Note: the PDK is modified. The flow below ran on ASAP7 with modified .lib files, in which the cells' delays, pin capacitances and power were randomly rescaled. The results are therefore not those of the original ASAP7. The other PDK files (.lef, .gds, wire RC) are unchanged.

### config.mk
export PLATFORM = asap7
export DESIGN_NAME = updown_counter_param
export DESIGN_NICKNAME = d
export VERILOG_FILES = /design/src/rtl/updown_counter_param.sv
export SDC_FILE = /design/constraint.sdc
export NUM_CORES = 1
export LEC_CHECK = 0
export ABC_AREA = 1
export BUFFER_PORTS_ARGS = -buffer_cell BUFx2_ASAP7_75t_R
export CAP_MARGIN = 20
export CORE_MARGIN = 1.2
export CORE_UTILIZATION = 55
export CORNER = TC
export CTS_CLUSTER_DIAMETER = 30
export CTS_CLUSTER_SIZE = 28
export DETAILED_ROUTE_END_ITERATION = 12
export GPL_ROUTABILITY_DRIVEN = 0
export MAX_ROUTING_LAYER = M5
export PLACE_DENSITY_LB_ADDON = 0.15
export SYNTH_ARGS = -nofsm -noshare
export SYNTH_HDL_FRONTEND = slang
export SYNTH_SLANG_ARGS = --single-unit
export TC_NLDM_LIB_FILES = /design/modified/asap7sc7p5t_AO_RVT_TT_nldm_211120.lib /design/modified/asap7sc7p5t_INVBUF_RVT_TT_nldm_220122.lib /design/modified/asap7sc7p5t_OA_RVT_TT_nldm_211120.lib /design/modified/asap7sc7p5t_SIMPLE_RVT_TT_nldm_211120.lib /design/modified/asap7sc7p5t_SEQ_RVT_TT_nldm_220123.lib
### constraint.sdc
# times in ps, capacitances in fF
create_clock -name clk -period 180 [get_ports clk]
set_input_delay 9 -clock clk [delete_from_list [all_inputs] [get_ports clk]]
set_output_delay 9 -clock clk [all_outputs]
set_load 2 [all_outputs]
### src/rtl/updown_counter_param.sv
`default_nettype none
// ============================================================================
// Module   : updown_counter_param
// Summary  : Single-clock up/down modulo counter. An internal prescaler makes
//            a step enable, so there is no derived clock. The counter supports
//            parallel load with clamp, wrap or saturate at the bounds, and
//            registered tick and terminal-count pulses.
//            Optional macro UDCNT_ONESHOT_EN adds a 'done' output. In that
//            mode the counter stops at the first bound it reaches.
// Revision : 1.0 - initial release
// ============================================================================
module updown_counter_param #(
    parameter int WIDTH    = 4,
    parameter int MODULUS  = 16,
    parameter int DIV      = 50000000,
    parameter int INIT     = 0,
    parameter int SATURATE = 0
) (
    input  logic             clk,
    input  logic             rst,
    input  logic             en,
    input  logic             dir,
    input  logic             load,
    input  logic [WIDTH-1:0] load_val,
    output logic [WIDTH-1:0] count,
    output logic             tick,
    output logic             tc
`ifdef UDCNT_ONESHOT_EN
    ,
    output logic             done
`endif
);

    // The prescaler is wide enough to hold DIV-1 and is at least one bit wide.
    localparam int               PRE_W      = (DIV > 1) ? $clog2(DIV) : 1;
    localparam logic [PRE_W-1:0] C_PRE_LAST = PRE_W'(DIV - 1);
    localparam logic [WIDTH:0]   C_MOD      = (WIDTH + 1)'(MODULUS);
    localparam logic [WIDTH-1:0] C_TOP      = WIDTH'(MODULUS - 1);
    localparam logic [WIDTH-1:0] C_INIT     = WIDTH'(INIT);

    logic [PRE_W-1:0] r_pre;
    logic             w_frozen;
    logic             w_hold_bound;
    logic             w_step;
    logic             w_at_bound;
    logic [WIDTH-1:0] w_next;
    logic [WIDTH-1:0] w_load_clamped;

`ifdef UDCNT_ONESHOT_EN
    // After the one-shot run finishes, steps stop and the count stays at the bound.
    assign w_frozen     = done;
    assign w_hold_bound = 1'b1;
`else
    assign w_frozen     = 1'b0;
    assign w_hold_bound = (SATURATE != 0);
`endif

    // Decode the step, the bound condition, the next count and the clamped load value.
    always_comb begin
        w_step         = en & ~w_frozen & (r_pre == C_PRE_LAST);
        w_at_bound     = dir ? (count == '0) : (count == C_TOP);
        // Compare one bit wider so that MODULUS == 2**WIDTH is represented exactly.
        w_load_clamped = ({1'b0, load_val} < C_MOD) ? load_val : C_TOP;
        if (w_at_bound) begin
            w_next = w_hold_bound ? count : (dir ? C_TOP : '0);
        end else begin
            w_next = dir ? (count - 1'b1) : (count + 1'b1);
        end
    end

    // Prescaler. It counts enabled cycles and holds while en is low or after the run is done.
    always_ff @(posedge clk) begin
        if (rst) begin
            r_pre <= '0;
        end else if (load) begin
            r_pre <= '0;
        end else if (en & ~w_frozen) begin
            r_pre <= w_step ? '0 : (r_pre + 1'b1);
        end
    end

    // Count register and its pulses. Priority is reset, then load, then step, then hold.
    always_ff @(posedge clk) begin
        if (rst) begin
            count <= C_INIT;
            tick  <= 1'b0;
            tc    <= 1'b0;
`ifdef UDCNT_ONESHOT_EN
            done  <= 1'b0;
`endif
        end else if (load) begin
            count <= w_load_clamped;
            tick  <= 1'b0;
            tc    <= 1'b0;
`ifdef UDCNT_ONESHOT_EN
            done  <= 1'b0;
`endif
        end else begin
            tick <= w_step;
            tc   <= w_step & w_at_bound;
            if (w_step) begin
                count <= w_next;
            end
`ifdef UDCNT_ONESHOT_EN
            if (w_step & w_at_bound) begin
                done <= 1'b1;
            end
`endif
        end
    end

endmodule
`default_nettype wire
### asap7_excerpts/config.mk
# Some lines of asap7/config.mk
# A value set with ?= is a default, which the design's own settings replace.
export DONT_USE_CELLS          = *x1p*_ASAP7* *xp*_ASAP7*
export DONT_USE_CELLS          += SDF* ICG*
export IO_PLACER_H             ?= M4
export IO_PLACER_V             ?= M5
export MIN_ROUTING_LAYER       ?= M2
export MIN_CLK_ROUTING_LAYER   ?= M4
export MAX_ROUTING_LAYER       ?= M7
### asap7_excerpts/tech.lef
# Some lines of asap7/lef/asap7_tech_1x_201209.lef
LAYER M2
  TYPE ROUTING ;
  DIRECTION HORIZONTAL ;
  WIDTH 0.018 ;
  PITCH 0.045 0.036 ;
END M2
LAYER M3
  TYPE ROUTING ;
  DIRECTION VERTICAL ;
  PITCH 0.036 ;
  WIDTH 0.018 ;
END M3
LAYER M4
  TYPE ROUTING ;
  DIRECTION HORIZONTAL ;
  PITCH 0.048 ;
  WIDTH 0.024 ;
END M4
LAYER M5
  TYPE ROUTING ;
  DIRECTION VERTICAL ;
  PITCH 0.048 ;
  WIDTH 0.024 ;
END M5
LAYER M6
  TYPE ROUTING ;
  DIRECTION HORIZONTAL ;
  PITCH 0.064 ;
  WIDTH 0.032 ;
END M6
LAYER M7
  TYPE ROUTING ;
  DIRECTION VERTICAL ;
  PITCH 0.064 ;
  WIDTH 0.032 ;
  TYPE ROUTING ;
  DIRECTION VERTICAL ;
END M7
# Some lines of asap7/lef/asap7sc7p5t_28_R_1x_220121a.lef
SITE asap7sc7p5t
  CLASS CORE ;
  SIZE 0.054 BY 0.270 ;
END asap7sc7p5t
### asap7_excerpts/setRC.tcl
# Some lines of asap7/setRC.tcl
# kohm/um and fF/um, for estimates until the routed wires are extracted.
set_layer_rc -layer M2 -resistance 4.62311E-02 -capacitance 1.84542E-01
set_layer_rc -layer M3 -resistance 3.63251E-02 -capacitance 1.53955E-01
set_layer_rc -layer M4 -resistance 2.03083E-02 -capacitance 1.89434E-01
set_layer_rc -layer M5 -resistance 1.93005E-02 -capacitance 1.71593E-01
set_layer_rc -layer M6 -resistance 1.18619E-02 -capacitance 1.76146E-01
set_layer_rc -layer M7 -resistance 1.25311E-02 -capacitance 1.47030E-01
set_wire_rc -signal -resistance 3.23151E-02 -capacitance 1.73323E-01
set_wire_rc -clock -resistance 5.13971E-02 -capacitance 1.44549E-01
### asap7_excerpts/modified/cells.lib
/* modified .lib (not the original values) */
/* Excerpt of the modified library that the flow read. It holds, for a selection of cell families,
   the type with the most total area after synthesis of the first run. It also covers part of the
   worst setup path after synthesis of the first run. Some of that path's arcs have their delay
   table, with only the index points near the path's slews and loads. Further tables are examples,
   with their first few index points only. Units and nominal conditions, the same in each file, are
   given once. Everything else is left out. */
/* /design/modified/asap7sc7p5t_AO_RVT_TT_nldm_211120.lib (modified) */
library (asap7sc7p5t_AO_RVT_TT_nldm_211120) {
  delay_model : table_lookup;
  capacitive_load_unit (1,ff);
  leakage_power_unit : "1pW";
  time_unit : "1ps";
  voltage_unit : "1V";
  nom_voltage : 0.7;
  lu_table_template (delay_template_7x7_x1) {
    variable_1 : input_net_transition;
    variable_2 : total_output_net_capacitance;
  }
  cell (AOI21x1_ASAP7_75t_R) {
    area : 0.11664;
    leakage_power () {
      value : 58.4011;
    }
    pin (Y) {
      direction : output;
      function : "(!A1 * !B) + (!A2 * !B)";
      timing () {
        related_pin : "A1";
        timing_sense : negative_unate;
        timing_type : combinational;
        cell_rise (delay_template_7x7_x1) {
          index_1 ("5, 10, 20");
          index_2 ("0.36, 0.72, 1.44");
          values ( \
            "7.56607, 8.98102, 11.6998", \
            "8.72096, 10.1225, 12.8576", \
            "10.4441, 12.1313, 15.1707" \
          );
        }
      }
    }
    pin (A1) {
      direction : input;
      capacitance : 1.2794;
    }
    pin (A2) {
      direction : input;
      capacitance : 1.10778;
    }
    pin (B) {
      direction : input;
      capacitance : 1.30453;
    }
  }
}
/* /design/modified/asap7sc7p5t_INVBUF_RVT_TT_nldm_220122.lib (modified) */
library (asap7sc7p5t_INVBUF_RVT_TT_nldm_211120) {
  lu_table_template (delay_template_7x7_x1) {
    variable_1 : input_net_transition;
    variable_2 : total_output_net_capacitance;
  }
  cell (BUFx6f_ASAP7_75t_R) {
    area : 0.1458;
    leakage_power () {
      value : 180.08;
    }
    pin (Y) {
      direction : output;
      function : "A";
      timing () {
        related_pin : "A";
        timing_sense : positive_unate;
        timing_type : combinational;
        cell_rise (delay_template_7x7_x1) {
          index_1 ("10, 20");
          index_2 ("2.88, 5.76, 11.52");
          values ( \
            "11.6581, 13.3738, 16.3974", \
            "14.0051, 15.7139, 18.7249" \
          );
        }
      }
    }
    pin (A) {
      direction : input;
      capacitance : 1.28707;
    }
  }
  cell (INVx1_ASAP7_75t_R) {
    area : 0.04374;
    leakage_power () {
      value : 20.9751;
    }
    pin (Y) {
      direction : output;
      function : "!A";
      timing () {
        related_pin : "A";
        timing_sense : negative_unate;
        timing_type : combinational;
        cell_rise (delay_template_7x7_x1) {
          index_1 ("5, 10");
          index_2 ("0.72, 1.44");
          values ( \
            "5.45665, 7.77459", \
            "6.87249, 9.17656" \
          );
        }
      }
    }
    pin (A) {
      direction : input;
      capacitance : 0.60133;
    }
  }
}
/* /design/modified/asap7sc7p5t_OA_RVT_TT_nldm_211120.lib (modified) */
library (asap7sc7p5t_OA_RVT_TT_nldm_211120) {
  lu_table_template (delay_template_7x7_x1) {
    variable_1 : input_net_transition;
    variable_2 : total_output_net_capacitance;
  }
  cell (OAI21x1_ASAP7_75t_R) {
    area : 0.11664;
    leakage_power () {
      value : 81.2493;
    }
    pin (Y) {
      direction : output;
      function : "(!A1 * !A2) + (!B)";
      timing () {
        related_pin : "A1";
        timing_sense : negative_unate;
        timing_type : combinational;
        cell_rise (delay_template_7x7_x1) {
          index_1 ("5, 10");
          index_2 ("0.72, 1.44, 2.88");
          values ( \
            "5.88901, 7.5134, 10.7372", \
            "6.7537, 8.39439, 11.6385" \
          );
        }
      }
    }
    pin (A1) {
      direction : input;
      capacitance : 1.23476;
    }
    pin (A2) {
      direction : input;
      capacitance : 1.05727;
    }
    pin (B) {
      direction : input;
      capacitance : 1.38827;
    }
  }
}
/* /design/modified/asap7sc7p5t_SIMPLE_RVT_TT_nldm_211120.lib (modified) */
library (asap7sc7p5t_SIMPLE_RVT_TT_nldm_211120) {
  lu_table_template (delay_template_7x7_x1) {
    variable_1 : input_net_transition;
    variable_2 : total_output_net_capacitance;
  }
  power_lut_template (power_template_7x7_x1) {
    variable_1 : input_transition_time;
    variable_2 : total_output_net_capacitance;
  }
  cell (AND3x1_ASAP7_75t_R) {
    area : 0.08748;
    leakage_power () {
      value : 47.3572;
    }
    pin (Y) {
      direction : output;
      function : "(A * B * C)";
    }
    pin (A) {
      direction : input;
      capacitance : 0.560267;
    }
    pin (B) {
      direction : input;
      capacitance : 0.525364;
    }
    pin (C) {
      direction : input;
      capacitance : 0.524675;
    }
  }
  cell (AND3x2_ASAP7_75t_R) {
    area : 0.10206;
    pin (Y) {
      direction : output;
      function : "(A * B * C)";
      timing () {
        related_pin : "A";
        timing_sense : positive_unate;
        timing_type : combinational;
        cell_rise (delay_template_7x7_x1) {
          index_1 ("5, 10");
          index_2 ("1.44, 2.88");
          values ( \
            "17.4825, 20.2362", \
            "18.3447, 21.1657" \
          );
        }
      }
    }
    pin (A) {
      direction : input;
      capacitance : 0.560935;
    }
    pin (B) {
      direction : input;
      capacitance : 0.523265;
    }
    pin (C) {
      direction : input;
      capacitance : 0.554908;
    }
  }
  cell (FAx1_ASAP7_75t_R) {
    area : 0.20412;
    leakage_power () {
      value : 103.973;
    }
    pin (CON) {
      direction : output;
      function : "(!A * !B) + (!A * !CI) + (!B * !CI)";
      timing () {
        related_pin : "A";
        timing_sense : negative_unate;
        timing_type : combinational;
        cell_rise (delay_template_7x7_x1) {
          index_1 ("5, 10");
          index_2 ("0.72, 1.44, 2.88");
          values ( \
            "17.0978, 22.1133, 32.0896", \
            "18.522, 23.5854, 33.5495" \
          );
        }
      }
    }
    pin (SN) {
      direction : output;
      function : "(A * B * !CI) + (A * !B * CI) + (!A * B * CI) + (!A * !B * !CI)";
    }
    pin (A) {
      direction : input;
      capacitance : 1.91831;
    }
    pin (B) {
      direction : input;
      capacitance : 2.09655;
    }
    pin (CI) {
      direction : input;
      capacitance : 1.56918;
    }
  }
  cell (NAND2x1_ASAP7_75t_R) {
    area : 0.08748;
    leakage_power () {
      value : 56.566;
    }
    pin (Y) {
      direction : output;
      function : "(!A) + (!B)";
      internal_power () {
        related_pin : "B";
        rise_power (power_template_7x7_x1) {
          index_1 ("5, 10");
          index_2 ("0.72, 1.44");
          values ( \
            "0.139604, 0.145158", \
            "0.134112, 0.138463" \
          );
        }
      }
    }
    pin (A) {
      direction : input;
      capacitance : 1.11891;
    }
    pin (B) {
      direction : input;
      capacitance : 1.11907;
    }
  }
  cell (NAND2x2_ASAP7_75t_R) {
    area : 0.1458;
    pin (Y) {
      direction : output;
      function : "(!A) + (!B)";
      timing () {
        related_pin : "B";
        timing_sense : negative_unate;
        timing_type : combinational;
        cell_fall (delay_template_7x7_x1) {
          index_1 ("10, 20, 40");
          index_2 ("1.44, 2.88");
          values ( \
            "4.88529, 6.17683", \
            "6.11635, 7.83201", \
            "7.69466, 10.0691" \
          );
        }
      }
    }
    pin (A) {
      direction : input;
      capacitance : 2.17192;
    }
    pin (B) {
      direction : input;
      capacitance : 2.30466;
    }
  }
  cell (NOR2x1_ASAP7_75t_R) {
    area : 0.08748;
    leakage_power () {
      value : 39.3901;
    }
    pin (Y) {
      direction : output;
      function : "(!A * !B)";
      internal_power () {
        related_pin : "B";
        rise_power (power_template_7x7_x1) {
          index_1 ("5, 10");
          index_2 ("0.72, 1.44, 2.88");
          values ( \
            "0.262293, 0.267434, 0.271127", \
            "0.253977, 0.261887, 0.264081" \
          );
        }
      }
    }
    pin (A) {
      direction : input;
      capacitance : 0.771047;
    }
    pin (B) {
      direction : input;
      capacitance : 0.783229;
    }
  }
  cell (NOR2x2_ASAP7_75t_R) {
    area : 0.1458;
    pin (Y) {
      direction : output;
      function : "(!A * !B)";
      timing () {
        related_pin : "A";
        timing_sense : negative_unate;
        timing_type : combinational;
        cell_rise (delay_template_7x7_x1) {
          index_1 ("5, 10, 20");
          index_2 ("2.88, 5.76");
          values ( \
            "11.4532, 16.7422", \
            "12.8723, 18.1877", \
            "15.3997, 20.7553" \
          );
        }
      }
    }
    pin (A) {
      direction : input;
      capacitance : 1.48671;
    }
    pin (B) {
      direction : input;
      capacitance : 1.57914;
    }
  }
  cell (OR3x1_ASAP7_75t_R) {
    area : 0.08748;
    leakage_power () {
      value : 61.2476;
    }
    pin (Y) {
      direction : output;
      function : "(A) + (B) + (C)";
      timing () {
        related_pin : "A";
        timing_sense : positive_unate;
        timing_type : combinational;
        cell_rise (delay_template_7x7_x1) {
          index_1 ("5, 10");
          index_2 ("0.72, 1.44, 2.88");
          values ( \
            "7.98282, 9.819, 13.3084", \
            "8.98824, 10.8209, 14.3159" \
          );
        }
      }
    }
    pin (A) {
      direction : input;
      capacitance : 0.63883;
    }
    pin (B) {
      direction : input;
      capacitance : 0.597307;
    }
    pin (C) {
      direction : input;
      capacitance : 0.597616;
    }
  }
  cell (XNOR2x2_ASAP7_75t_R) {
    area : 0.16038;
    leakage_power () {
      value : 89.8841;
    }
    pin (Y) {
      direction : output;
      function : "(A * B) + (!A * !B)";
      timing () {
        related_pin : "A";
        timing_sense : positive_unate;
        timing_type : combinational;
        when : "B";
        cell_rise (delay_template_7x7_x1) {
          index_1 ("5, 10");
          index_2 ("1.44, 2.88");
          values ( \
            "24.1316, 28.2042", \
            "25.404, 29.476" \
          );
        }
      }
    }
    pin (A) {
      direction : input;
      capacitance : 1.01156;
    }
    pin (B) {
      direction : input;
      capacitance : 0.977962;
    }
  }
}
/* /design/modified/asap7sc7p5t_SEQ_RVT_TT_nldm_220123.lib (modified) */
library (asap7sc7p5t_SEQ_RVT_TT_nldm_220123) {
  lu_table_template (delay_template_7x7) {
    variable_1 : input_net_transition;
    variable_2 : total_output_net_capacitance;
  }
  power_lut_template (passive_power_template_7x1) {
    variable_1 : input_transition_time;
  }
  cell (DFFHQNx1_ASAP7_75t_R) {
    area : 0.2916;
    leakage_power () {
      value : 89.5974;
    }
    pin (QN) {
      direction : output;
      function : "IQN";
      timing () {
        related_pin : "CLK";
        timing_sense : non_unate;
        timing_type : rising_edge;
        cell_fall (delay_template_7x7) {
          index_1 ("5, 10");
          index_2 ("2.88, 5.76, 11.52");
          values ( \
            "52.461, 63.5204, 81.8825", \
            "54.008, 65.0677, 83.4253" \
          );
        }
      }
    }
    pin (CLK) {
      direction : input;
      capacitance : 0.422515;
      internal_power () {
        when : "(!D * !QN)";
        fall_power (passive_power_template_7x1) {
          index_1 ("5, 10");
          values ( \
            "0.510715, 0.50766" \
          );
        }
      }
    }
    pin (D) {
      direction : input;
      capacitance : 0.497352;
    }
    ff (IQN,IQNN) {
      clocked_on : "CLK";
      next_state : "!D";
    }
  }
}
The following results are with the modified .lib, not the original.
Use of the excerpt's cells after synthesis of the first run
{"cell": "DFFHQNx1", "count": 32, "area_um2": 9.331}
{"cell": "NAND2x1", "count": 50, "area_um2": 4.374}
{"cell": "NOR2x1", "count": 31, "area_um2": 2.712}
{"cell": "AND3x1", "count": 30, "area_um2": 2.624}
{"cell": "OAI21x1", "count": 19, "area_um2": 2.216}
{"cell": "INVx1", "count": 42, "area_um2": 1.837}
{"cell": "NOR2x2", "count": 6, "area_um2": 0.875}
{"cell": "OR3x1", "count": 10, "area_um2": 0.875}
{"cell": "BUFx6f", "count": 3, "area_um2": 0.437}
{"cell": "AOI21x1", "count": 2, "area_um2": 0.233}
{"cell": "FAx1", "count": 1, "area_um2": 0.204}
{"cell": "XNOR2x2", "count": 1, "area_um2": 0.160}
{"cell": "NAND2x2", "count": 1, "area_um2": 0.146}
{"cell": "AND3x2", "count": 1, "area_um2": 0.102}
{"cell": "other types (16)", "count": 65, "area_um2": 7.436}
{"cell": "all cells", "count": 294, "area_um2": 33.563}

Worst setup path after synthesis of the first run, arc by arc
Ideal clock, no wire load.
{"block": "synth_launch", "kind": "register to register", "launch_clk_at_ps": 0.0}
{"cell": "DFFHQNx1", "arc": "CLK->QN", "edges": "rise->fall", "input_transition_ps": 0.0, "fanout": 6, "output_load_fF": 5.84, "cell_delay_ps": 62.2}
{"cell": "NOR2x2", "arc": "B->Y", "edges": "fall->rise", "input_transition_ps": 47.7, "fanout": 3, "output_load_fF": 2.18, "cell_delay_ps": 17.9}
{"cell": "AND3x1", "arc": "A->Y", "edges": "rise->rise", "input_transition_ps": 22.0, "fanout": 1, "output_load_fF": 1.29, "cell_delay_ps": 19.2}
{"cell": "BUFx6f", "arc": "A->Y", "edges": "rise->rise", "input_transition_ps": 11.5, "fanout": 6, "output_load_fF": 7.29, "cell_delay_ps": 14.5}
{"cell": "NAND2x2", "arc": "B->Y", "edges": "rise->fall", "input_transition_ps": 10.7, "fanout": 1, "output_load_fF": 1.49, "cell_delay_ps": 5.0}
{"cell": "NOR2x2", "arc": "A->Y", "edges": "fall->rise", "input_transition_ps": 5.6, "fanout": 5, "output_load_fF": 5.71, "cell_delay_ps": 16.8}
{"cell": "NAND2x1", "arc": "B->Y", "edges": "rise->fall", "input_transition_ps": 27.1, "fanout": 1, "output_load_fF": 1.12, "cell_delay_ps": 7.7}
{"cell": "NAND2x1", "arc": "B->Y", "edges": "fall->rise", "input_transition_ps": 8.8, "fanout": 1, "output_load_fF": 0.56, "cell_delay_ps": 5.4}
{"cell": "AND3x2", "arc": "A->Y", "edges": "rise->rise", "input_transition_ps": 9.7, "fanout": 1, "output_load_fF": 0.50, "cell_delay_ps": 16.4}
{"block": "synth_path_end", "t_arrival_ps": 165.1, "required_time_ps": 167.2, "path_slack_ps": 2.1}

The following results are with the modified .lib, not the original.
==> summary.txt, run 1 <==
Outcome
  • Status: completed

Critical path
  • Crit path buffers/inverters: 1
  • Worst setup path category: reg -> reg
  • Arrival time worst endpoint: 200 ps
  • Delay-heaviest family, CP: simple AND/OR/NAND/NOR gates
  • Worst EP required: 206 ps
  • Critical Path Stages: 6
  • Crit path max-delay cell type: DFFHQNx1
  • Worst setup EP type: flip-flop
  • Startpoint Class: flip-flop
  • Delay of the slowest critical-path stage: 55 ps
  • R2R cell count: 6
  • CP Max Fanout: 7
  • Cells along the critical path: INVx1, NAND3x1, NOR3x2, NAND2x1, OR2x2, AND3x1

Finish
  • Area delta synth->final: 16.3%
  • Net count, final: 352
  • Filler cells: 360
  • Commonest non-fill, non-tap cell in the layout: NAND2x1
  • Most frequent cells in the layout: 50 x NAND2x1, 42 x INVx1, 32 x DFFHQNx1
  • Fin cells: 399
  • N_diodes: 0
  • Share of layout cells above drive strength 1: 30.0%

Routing
  • Remaining DRCs: 0
  • Detailed Route WL: 599 µm
  • DR vias/cell: 6.09
  • Total number of vias: 2431
  • Antenna-violating nets left: 0
  • Drt first pass iters: 2
  • Iteration-0 DRC Markers: 34
  • Routed wire per std cell: 1.50 µm

Clock tree
  • TritonCTS buffer count: 5
  • Clk slew on worst S/H paths: 21 ps
  • CTS Sinks: 32
  • CTS root buf: BUFx2
  • Max Root-Sink Buffers: 2
  • H-tree depth: 2
  • Cts repair resizes: 0
  • CTS tree: built
  • Skew-Pair Late Insertion Delay: 36 ps

STA
  • Final Critical Period: 175 ps
  • Fin. Hold Viols: 0
  • Final setup viols: 0
  • F_max: 5720 MHz
  • Final setup skew: 3.42 ps
  • Slew @ Worst Pin: 73.3 ps
  • Final Max Slew Viols: 0
  • Final period util: 97.0%
  • Slew headroom: 77.1%

Yosys
  • Seq/Total Area, Yosys: 27.8%
  • Syn_nets: 304
  • Post-Syn Instances: 294
  • Synth cell types: 30
  • Number of synthesized register bits: 32
  • Synthesized area per cell: 0.114 µm²
  • Mapped cell area: 33.6 µm²
  • Synth warn: 1

Floorplan
  • Die ar.: 104 µm²
  • Die outline height: 10.2 µm
  • Top Ports: 15
  • CORE AREA: 58.4 µm²
  • Starting density of the core: 57.5%
  • Die W: 10.2 µm
  • Site Rows: 28

Job
  • Max Cap Viol: 0

Pwr
  • PwrDens: 9450 nW/µm²
  • Worst VDD drop: 2.23 mV
  • Leakage power: 16.7 nW
  • Tot Pwr: 0.369 mW

GRT
  • Vias in the first global route: 2325
  • Largest net degree at the start of global routing: 14
  • All-Layer GR Usage: 9.77%
  • GR Overflow Total: 0
  • Global-route wire length before repair: 991 µm

Placed design
  • Port Buffer Count: 14
  • Placed cell count: 382
  • Final HPWL DP: 481 µm

Worst hold path
  • Worst Hold Depth: 4
  • Hold WC Path Type: in -> reg
-- tightest hold or removal path, stage by stage --
cell and delay, ps:
BUFx2 15, OR3x1 11, NAND2x1 4, AND2x2 11
-- area by class of cell --
cell class	count	area (µm²)	share of cell area (%)
clock buffer	8	0.685	1.76
inverter	45	2.01	5.15
multi-input combinational	208	21.3	54.5
sequential	32	9.33	23.9
tap	56	1.63	4.18
timing repair buffer	50	4.10	10.5
-- where the power goes --
part	leakage [nW]	switching (mW)	internal (mW)
Sequential	2.74	0.00277	0.189
Combinational	13.6	0.0264	0.0198
Clock	0.315	0.0672	0.0637
-- synth_stat cells --
library cell / instances / share of area [%]
OA211x2: 1 / 0.35
INVx1: 42 / 5.5
OR2x2: 8 / 2.1
NOR2x2: 6 / 2.6
BUFx3: 4 / 1.0
AND2x2: 13 / 3.4
INVx2: 3 / 0.52
OA21x2: 7 / 2.1
OR4x1: 3 / 0.91
NAND2x2: 1 / 0.43
OR3x1: 10 / 2.6
BUFx2: 2 / 0.43
FAx1: 1 / 0.61
AND3x1: 30 / 7.8
NOR2x1: 31 / 8.1
AND3x2: 1 / 0.30
XNOR2x2: 1 / 0.48
NOR3x2: 1 / 0.87
OAI21x1: 19 / 6.6
DFFHQNx1: 32 / 28
NAND3x1: 13 / 6.2
XOR2x2: 1 / 0.48
NOR3x1: 2 / 0.96
AOI21x1: 2 / 0.70
AND4x1: 2 / 0.61
BUFx6f: 3 / 1.3
AND5x1: 1 / 0.35
OA31x2: 2 / 1.3
AO21x1: 2 / 0.52
NAND2x1: 50 / 13
-- path summary, 6_finish.rpt --
kind / startpoint / end / slack [ps]
max: r_pre[4]$_SDFFE_PP0P_ / r_pre[11]$_SDFFE_PP0P_ / 5
min: dir / tc$_SDFF_PP0_ / 2
max reg2reg: r_pre[4]$_SDFFE_PP0P_ / r_pre[11]$_SDFFE_PP0P_ / 5
min reg2reg: r_pre[19]$_SDFFE_PP0P_ / r_pre[19]$_SDFFE_PP0P_ / 54
-- kinds of logic (layout without fill, tap and decap cells) --
kind of cell	count (synthesis)	after routing	share of synthesized area [%]
simple gates	172	172	50.3
buf+inv	54	103	8.77
flops	32	32	27.8
compound gates	33	33	11.6
fa+ha+maj	1	1	0.608
xor+xnor	2	2	0.956
-- stage by stage --
step                setup slack, ps  utilization (%)  area [µm²]  TNS [ps]  hold WS, ps
floorplan                      2.14                -        33.6         0         16.2
global placement               7.03             64.5        37.6         0         29.5
detailed placement             4.38             64.5        37.6         0         30.1
CTS                            4.99             66.3        38.7         0         1.02
global route                 -0.332             66.9        39.0    -0.585        0.805
finish                         5.32             66.9        39.0         0         1.99
-- timing repair --
| action | in CTS | in global routing |
|---|---|---|
| endpoints found under the setup margin | 0 | 1 |
| setup buffers | 0 | 4 |
| endpoints found under the hold margin | 5 | 0 |
| hold buffers | 5 | 0 |
-- per-layer routing --
| layer | global-route usage (%) | wire, µm | share of wire (%) | vias to the layer above |
|---|---|---|---|---|
| M1 | - | - | - | 1026 |
| M2 | 16.4 | 237 | 40 | 1298 |
| M3 | 15.9 | 306 | 51 | 94 |
| M4 | 1.95 | 42 | 7.0 | 13 |
| M5 | 1.94 | 13 | 2.2 | 0 |
| M6 | - | 0 | 0 | 0 |
| M7 | - | 0 | 0 | - |
-- sequential cells by signal, indices dropped and copies added, names as in the netlist --
name	cells
r_pre	26
count	4
tc	1
tick	1
No activity file was read; power rests on OpenSTA's default activity.
==> inputs of run 2 (changes only) <==
- SETUP_SLACK_MARGIN: unset -> 20.0
The following results are with the modified .lib, not the original.
==> run 2 against run 1 <==
  * Sequential share of layout area fell by 2.0 points
  * Flip-flop and latch count did not move
  * Global-route usage rose by 0.42 points
  * Clock-buffer cell count did not move
  * Sequential power barely moved
  * Combinational power rose by 6.3%
  * First-iteration DRC count fell by 53%
  * Clock power rose by 11%
  * Cell area rose by 9.3%
==> summary.txt, run 2 (synthesis gave the netlist of run 1 again) <==
Outcome
  • Status: completed

Routing
  • Drt first pass iters: 2
  • Iteration-0 DRC Markers: 16
  • Detailed Route WL: 633 µm
  • Remaining DRCs: 0
  • Routed wire per std cell: 1.50 µm
  • Total number of vias: 2582
  • DR vias/cell: 6.10
  • Antenna-violating nets left: 0

Critical path
  • Worst setup EP type: flip-flop
  • R2R cell count: 8
  • Worst EP required: 206 ps
  • Critical R2R Capture: tc$_SDFF_PP0_
  • CP Max Fanout: 4
  • Worst R2R Setup Slack: 9 ps
  • Worst r2r src: r_pre[9]$_SDFFE_PP0P_
  • Startpoint Class: flip-flop
  • Arrival time worst endpoint: 197 ps
  • Worst setup path category: reg -> reg

GRT
  • All-Layer GR Usage: 10.2%
  • GR Overflow Total: 0
  • Global-route wire length before repair: 1.05 mm
  • Largest net degree at the start of global routing: 14
  • Vias in the first global route: 2403

Clock tree
  • Max Root-Sink Buffers: 2
  • CTS Sinks: 32
  • Skew-Pair Late Insertion Delay: 36 ps
  • TritonCTS buffer count: 5
  • H-tree depth: 2
  • CTS root buf: BUFx2
  • Clk slew on worst S/H paths: 20 ps
  • CTS tree: built

Pwr
  • Tot Pwr: 0.387 mW
  • PwrDens: 9080 nW/µm²
  • Leakage power: 19.7 nW
  • Worst VDD drop: 2.06 mV

Finish
  • Commonest non-fill, non-tap cell in the layout: BUFx3
  • Biggest regs: r_pre: 26 flops, count: 4 flops
  • Biggest register: r_pre
  • Filler cells: 304
  • Share of layout cells above drive strength 1: 40.9%
  • Util after Layout: 73.1%
  • Most frequent cells in the layout: 49 x BUFx3, 44 x NAND2x1, 35 x INVx1
  • Max FFs per register: 26
  • N_diodes: 0
  • Net count, final: 376
  • Area delta synth->final: 27.1%

STA
  • Fin. Hold Viols: 0
  • Final period util: 94.9%
  • F_max: 5850 MHz
  • RSZ-0062 raised after global routing: true
  • Final Max Slew Viols: 0
  • Setup TNS: 0 ps
  • Hold_ws: 5.27 ps
  • Slew headroom: 84.3%
  • Slew @ Worst Pin: 50.3 ps
  • Final setup viols: 0
  • Final Critical Period: 171 ps
  • Final setup skew: 3.51 ps

Worst hold path
  • Hold_sp: load_val[3]
  • Worst Hold Depth: 5
  • WHS Endpoint: count[3]$_SDFFE_PP0P_
  • Hold WC Path Type: in -> reg

Floorplan
  • CORE AREA: 58.4 µm²
  • Die outline height: 10.2 µm
  • Starting density of the core: 57.5%
  • Die ar.: 104 µm²
  • Site Rows: 28
  • Die W: 10.2 µm
  • Top Ports: 15

Placed design
  • Final HPWL DP: 461 µm
  • Port Buffer Count: 14

Job
  • Max Cap Viol: 0
-- run 2: cell type report --
type | instances | area, µm² | share of cell area (%)
flip-flops and latches | 32 | 9.35 | 21.9
inverters | 45 | 2.11 | 4.96
repair buffers | 73 | 6.33 | 14.8
clock buffers | 8 | 0.787 | 1.85
multi-input cells | 209 | 22.5 | 52.6
well taps | 56 | 1.63 | 3.83
-- run 2: worst max-delay path by stage --
| stage | slack, ps | end | startpoint | cells after the start |
|---|---|---|---|---|
| global route | 3 | r_pre[17]$_SDFFE_PP0P_ | r_pre[4]$_SDFFE_PP0P_ | 8 |
| global placement | 8 | r_pre[17]$_SDFFE_PP0P_ | r_pre[9]$_SDFFE_PP0P_ | 7 |
| CTS | 11 | tc$_SDFF_PP0_ | r_pre[9]$_SDFFE_PP0P_ | 8 |
| detailed placement | 5 | r_pre[11]$_SDFFE_PP0P_ | r_pre[4]$_SDFFE_PP0P_ | 6 |
| finish | 9 | tc$_SDFF_PP0_ | r_pre[9]$_SDFFE_PP0P_ | 8 |
| floorplan | 5 | r_pre[19]$_SDFFE_PP0P_ | r_pre[11]$_SDFFE_PP0P_ | 8 |
-- run 2: metrics by stage --
step                instances  cell area [µm²]  setup slack, ps
finish                    423             42.7             9.20
global route              423             42.7             3.38
CTS                       412             41.5             10.7
detailed placement        381             37.9             5.39
global placement          381             37.9             7.57
floorplan                 294             33.9             4.57
-- run 2: where the power goes --
part | switching (mW) | leakage (nW) | total [mW] | internal, mW
clock network | 0.0684 | 0.390 | 0.146 | 0.0780
logic | 0.0272 | 16.6 | 0.0492 | 0.0220
registers | 0.00278 | 2.76 | 0.192 | 0.189
-- run 2: repair_timing --
item                                    in CTS  in global routing
hold buffers                                 5                  2
gates resized for setup                     12                  8
endpoints found under the setup margin      24                 27
pin swaps                                   20                 26
setup buffers                               17                  9
hold endpoints to repair                     6                  2
gates cloned                                 1                  0
-- run 2: layer usage --
layer	up-vias	share of wire (%)	routed length [µm]	global-route usage, %
M3	100	50	317	16.3
M2	1390	40	254	17.3
M1	1075	-	-	-
M4	17	7.4	47	2.15
M7	-	0	0	-
M5	0	2.2	14	2.11
M6	0	0	0	-
-- run 2: worst max-delay path, stage by stage (launching register included) --
cell and delay [ps]:
DFFHQNx1 61, BUFx3 20, NAND2x1 5, OR2x2 14, NOR2x2 10, NAND3x1 11
OR2x2 18, NOR2x2 8, AND2x2 12
==> inputs of run 3 (changes only) <==
- CELL_PAD_IN_SITES_DETAIL_PLACEMENT: unset -> 1
- CELL_PAD_IN_SITES_GLOBAL_PLACEMENT: unset -> 1
- CORE_UTILIZATION: 55 -> 43
The following results are with the modified .lib, not the original.
==> run 3 against run 2 <==
  * Die area grew 21%
  * Sequential power about the same
  * Clock power grew 9%
  * Non-clock buffer count stayed put
  * Final cell count increased by 1.9%
  * Global-route usage fell by 0.21 points
  * Combinational power shrank 3%
  * Register-to-register slack lost 3 ps
  * Critical path depth is 1 higher
  * Clock skew is 0.051 ps lower
==> summary.txt, run 3 (synthesis gave the netlist of run 1 again) <==
Finish
  • Biggest regs: r_pre: 26 flops, count: 4 flops
  • Share of layout cells above drive strength 1: 42.0%
  • Register area: 9.37 µm²
  • Biggest register: r_pre
  • Filler cells: 595
  • Net count, final: 376
  • Commonest non-fill, non-tap cell in the layout: BUFx3
  • N_diodes: 0
  • Fin cells: 431
  • Multi-input combinational cell area: 22.9 µm²
  • Area delta synth->final: 29.3%
  • Max FFs per register: 26
  • Most frequent cells in the layout: 49 x BUFx3, 44 x NAND2x1, 37 x INVx1

Routing
  • Iteration-0 DRC Markers: 36
  • Remaining DRCs: 0
  • DR vias/cell: 6.07
  • Detailed Route WL: 749 µm
  • Total number of vias: 2615
  • Antenna-violating nets left: 0
  • Drt first pass iters: 3
  • Routed wire per std cell: 1.74 µm

Pwr
  • PwrDens: 9180 nW/µm²
  • Worst VDD drop: 2.13 mV
  • Tot Pwr: 0.398 mW
  • Leakage power: 20.2 nW

STA
  • F_max: 5750 MHz
  • Fin. Hold Viols: 0
  • Slew headroom: 84.3%
  • Slew @ Worst Pin: 50.3 ps
  • Final Max Slew Viols: 0
  • Final setup skew: 3.46 ps
  • Final Critical Period: 174 ps
  • Setup TNS: 0 ps
  • Final period util: 96.7%
  • RSZ-0062 raised after global routing: true
  • Final setup viols: 0

GRT
  • Largest net degree at the start of global routing: 14
  • Global-route wire length before repair: 1.22 mm
  • GR Overflow Total: 0
  • All-Layer GR Usage: 9.98%
  • Vias in the first global route: 2604

Floorplan
  • Starting density of the core: 44.4%
  • Die W: 11.2 µm
  • Die outline height: 11.2 µm
  • Top Ports: 15
  • CORE AREA: 75.6 µm²
  • Site Rows: 32
  • Die ar.: 126 µm²

Clock tree
  • Clk slew on worst S/H paths: 22 ps
  • Max Root-Sink Buffers: 2
  • H-tree depth: 2
  • TritonCTS buffer count: 5
  • CTS tree: built
  • CTS Sinks: 32
  • CTS root buf: BUFx2
  • Skew-Pair Late Insertion Delay: 37 ps

Outcome
  • Status: completed

Critical path
  • Worst setup path category: reg -> reg
  • Startpoint Class: flip-flop
  • Worst setup EP type: flip-flop
  • Arrival time worst endpoint: 207 ps
  • CP Max Fanout: 4
  • Worst EP required: 213 ps

Worst hold path
  • Hold WC Path Type: in -> reg

Placed design
  • Port Buffer Count: 14
  • Final HPWL DP: 551 µm
  • Placed cell count: 388

Job
  • Max Cap Viol: 0
==> run 3: cell count changes in the layout (fill, tap and decap cells not counted), moves of 2 or more <==
cell,previous run,this run
AND3x4,0,2
INVx1,35,37
BUFx6f,4,6
DFFHQNx2,1,3
NOR2x1,27,25
NOR2x2,10,12
DFFHQNx1,31,29
INVx2,10,6
==> run 3: final timing paths <==
kind              depth (start not counted)                      to                    from  slack [ps]
setup / recovery                          9  r_pre[18]$_SDFFE_PP0P_   r_pre[6]$_SDFFE_PP0P_           6
hold / removal                            6   count[0]$_SDFFE_PP0P_             load_val[0]         0.9
setup reg to reg                          9  r_pre[18]$_SDFFE_PP0P_   r_pre[6]$_SDFFE_PP0P_           6
hold reg to reg                           2  r_pre[23]$_SDFFE_PP0P_  r_pre[23]$_SDFFE_PP0P_          56
==> run 3: stage by stage <==
step	hold WS [ps]	util, %	instance area (µm²)	setup slack [ps]
after floorplan	16.2	-	33.9	4.57
after global placement	29.7	50.4	38.1	7.54
after detailed placement	30.9	50.4	38.1	3.98
after CTS	0.434	56.8	43.0	6.13
after global routing	0.342	57.4	43.4	0.920
final	0.870	57.4	43.4	5.97
==> run 3: layout make-up <==
type,instances,share of cell area (%)
Multi-Input combinational cell,209,52.7
Sequential cell,32,21.6
Timing Repair Buffer,73,14.6
Inverter,45,4.91
Tap cell,64,4.30
Clock buffer,8,1.92
==> run 3: per-layer routing <==
| layer | wire length, µm | global-route usage [%] |
|---|---|---|
| M2 | 307 | 16.7 |
| M3 | 397 | 16.8 |
| M4 | 31 | 1.61 |
| M5 | 12 | 1.76 |
| M6 | 0 | - |
| M7 | 0 | - |
==> run 3: what timing repair did <==
action | in CTS | in global routing
gates cloned | 1 | 0
pin swaps | 35 | 12
hold buffers | 6 | 0
resized for setup | 23 | 3
setup buffers | 24 | 4
endpoints found under the hold margin | 7 | 0
setup endpoints to repair | 25 | 26
==> run 3: worst max-delay path, stage by stage, from the launching register on <==
cell and delay (ps):
DFFHQNx1 53, BUFx3 17, BUFx6f 13, NOR2x2 10, AND2x2 14, NAND2x1 6
OR4x1 25, BUFx3 14, OAI21x1 6, NOR2x1 9
==> run 3: where the power goes <==
group	internal (mW)	switching, mW	leakage [nW]
Clock	0.0836	0.0756	0.435
Sequential	0.189	0.00290	2.81
Combinational	0.0207	0.0270	17.0
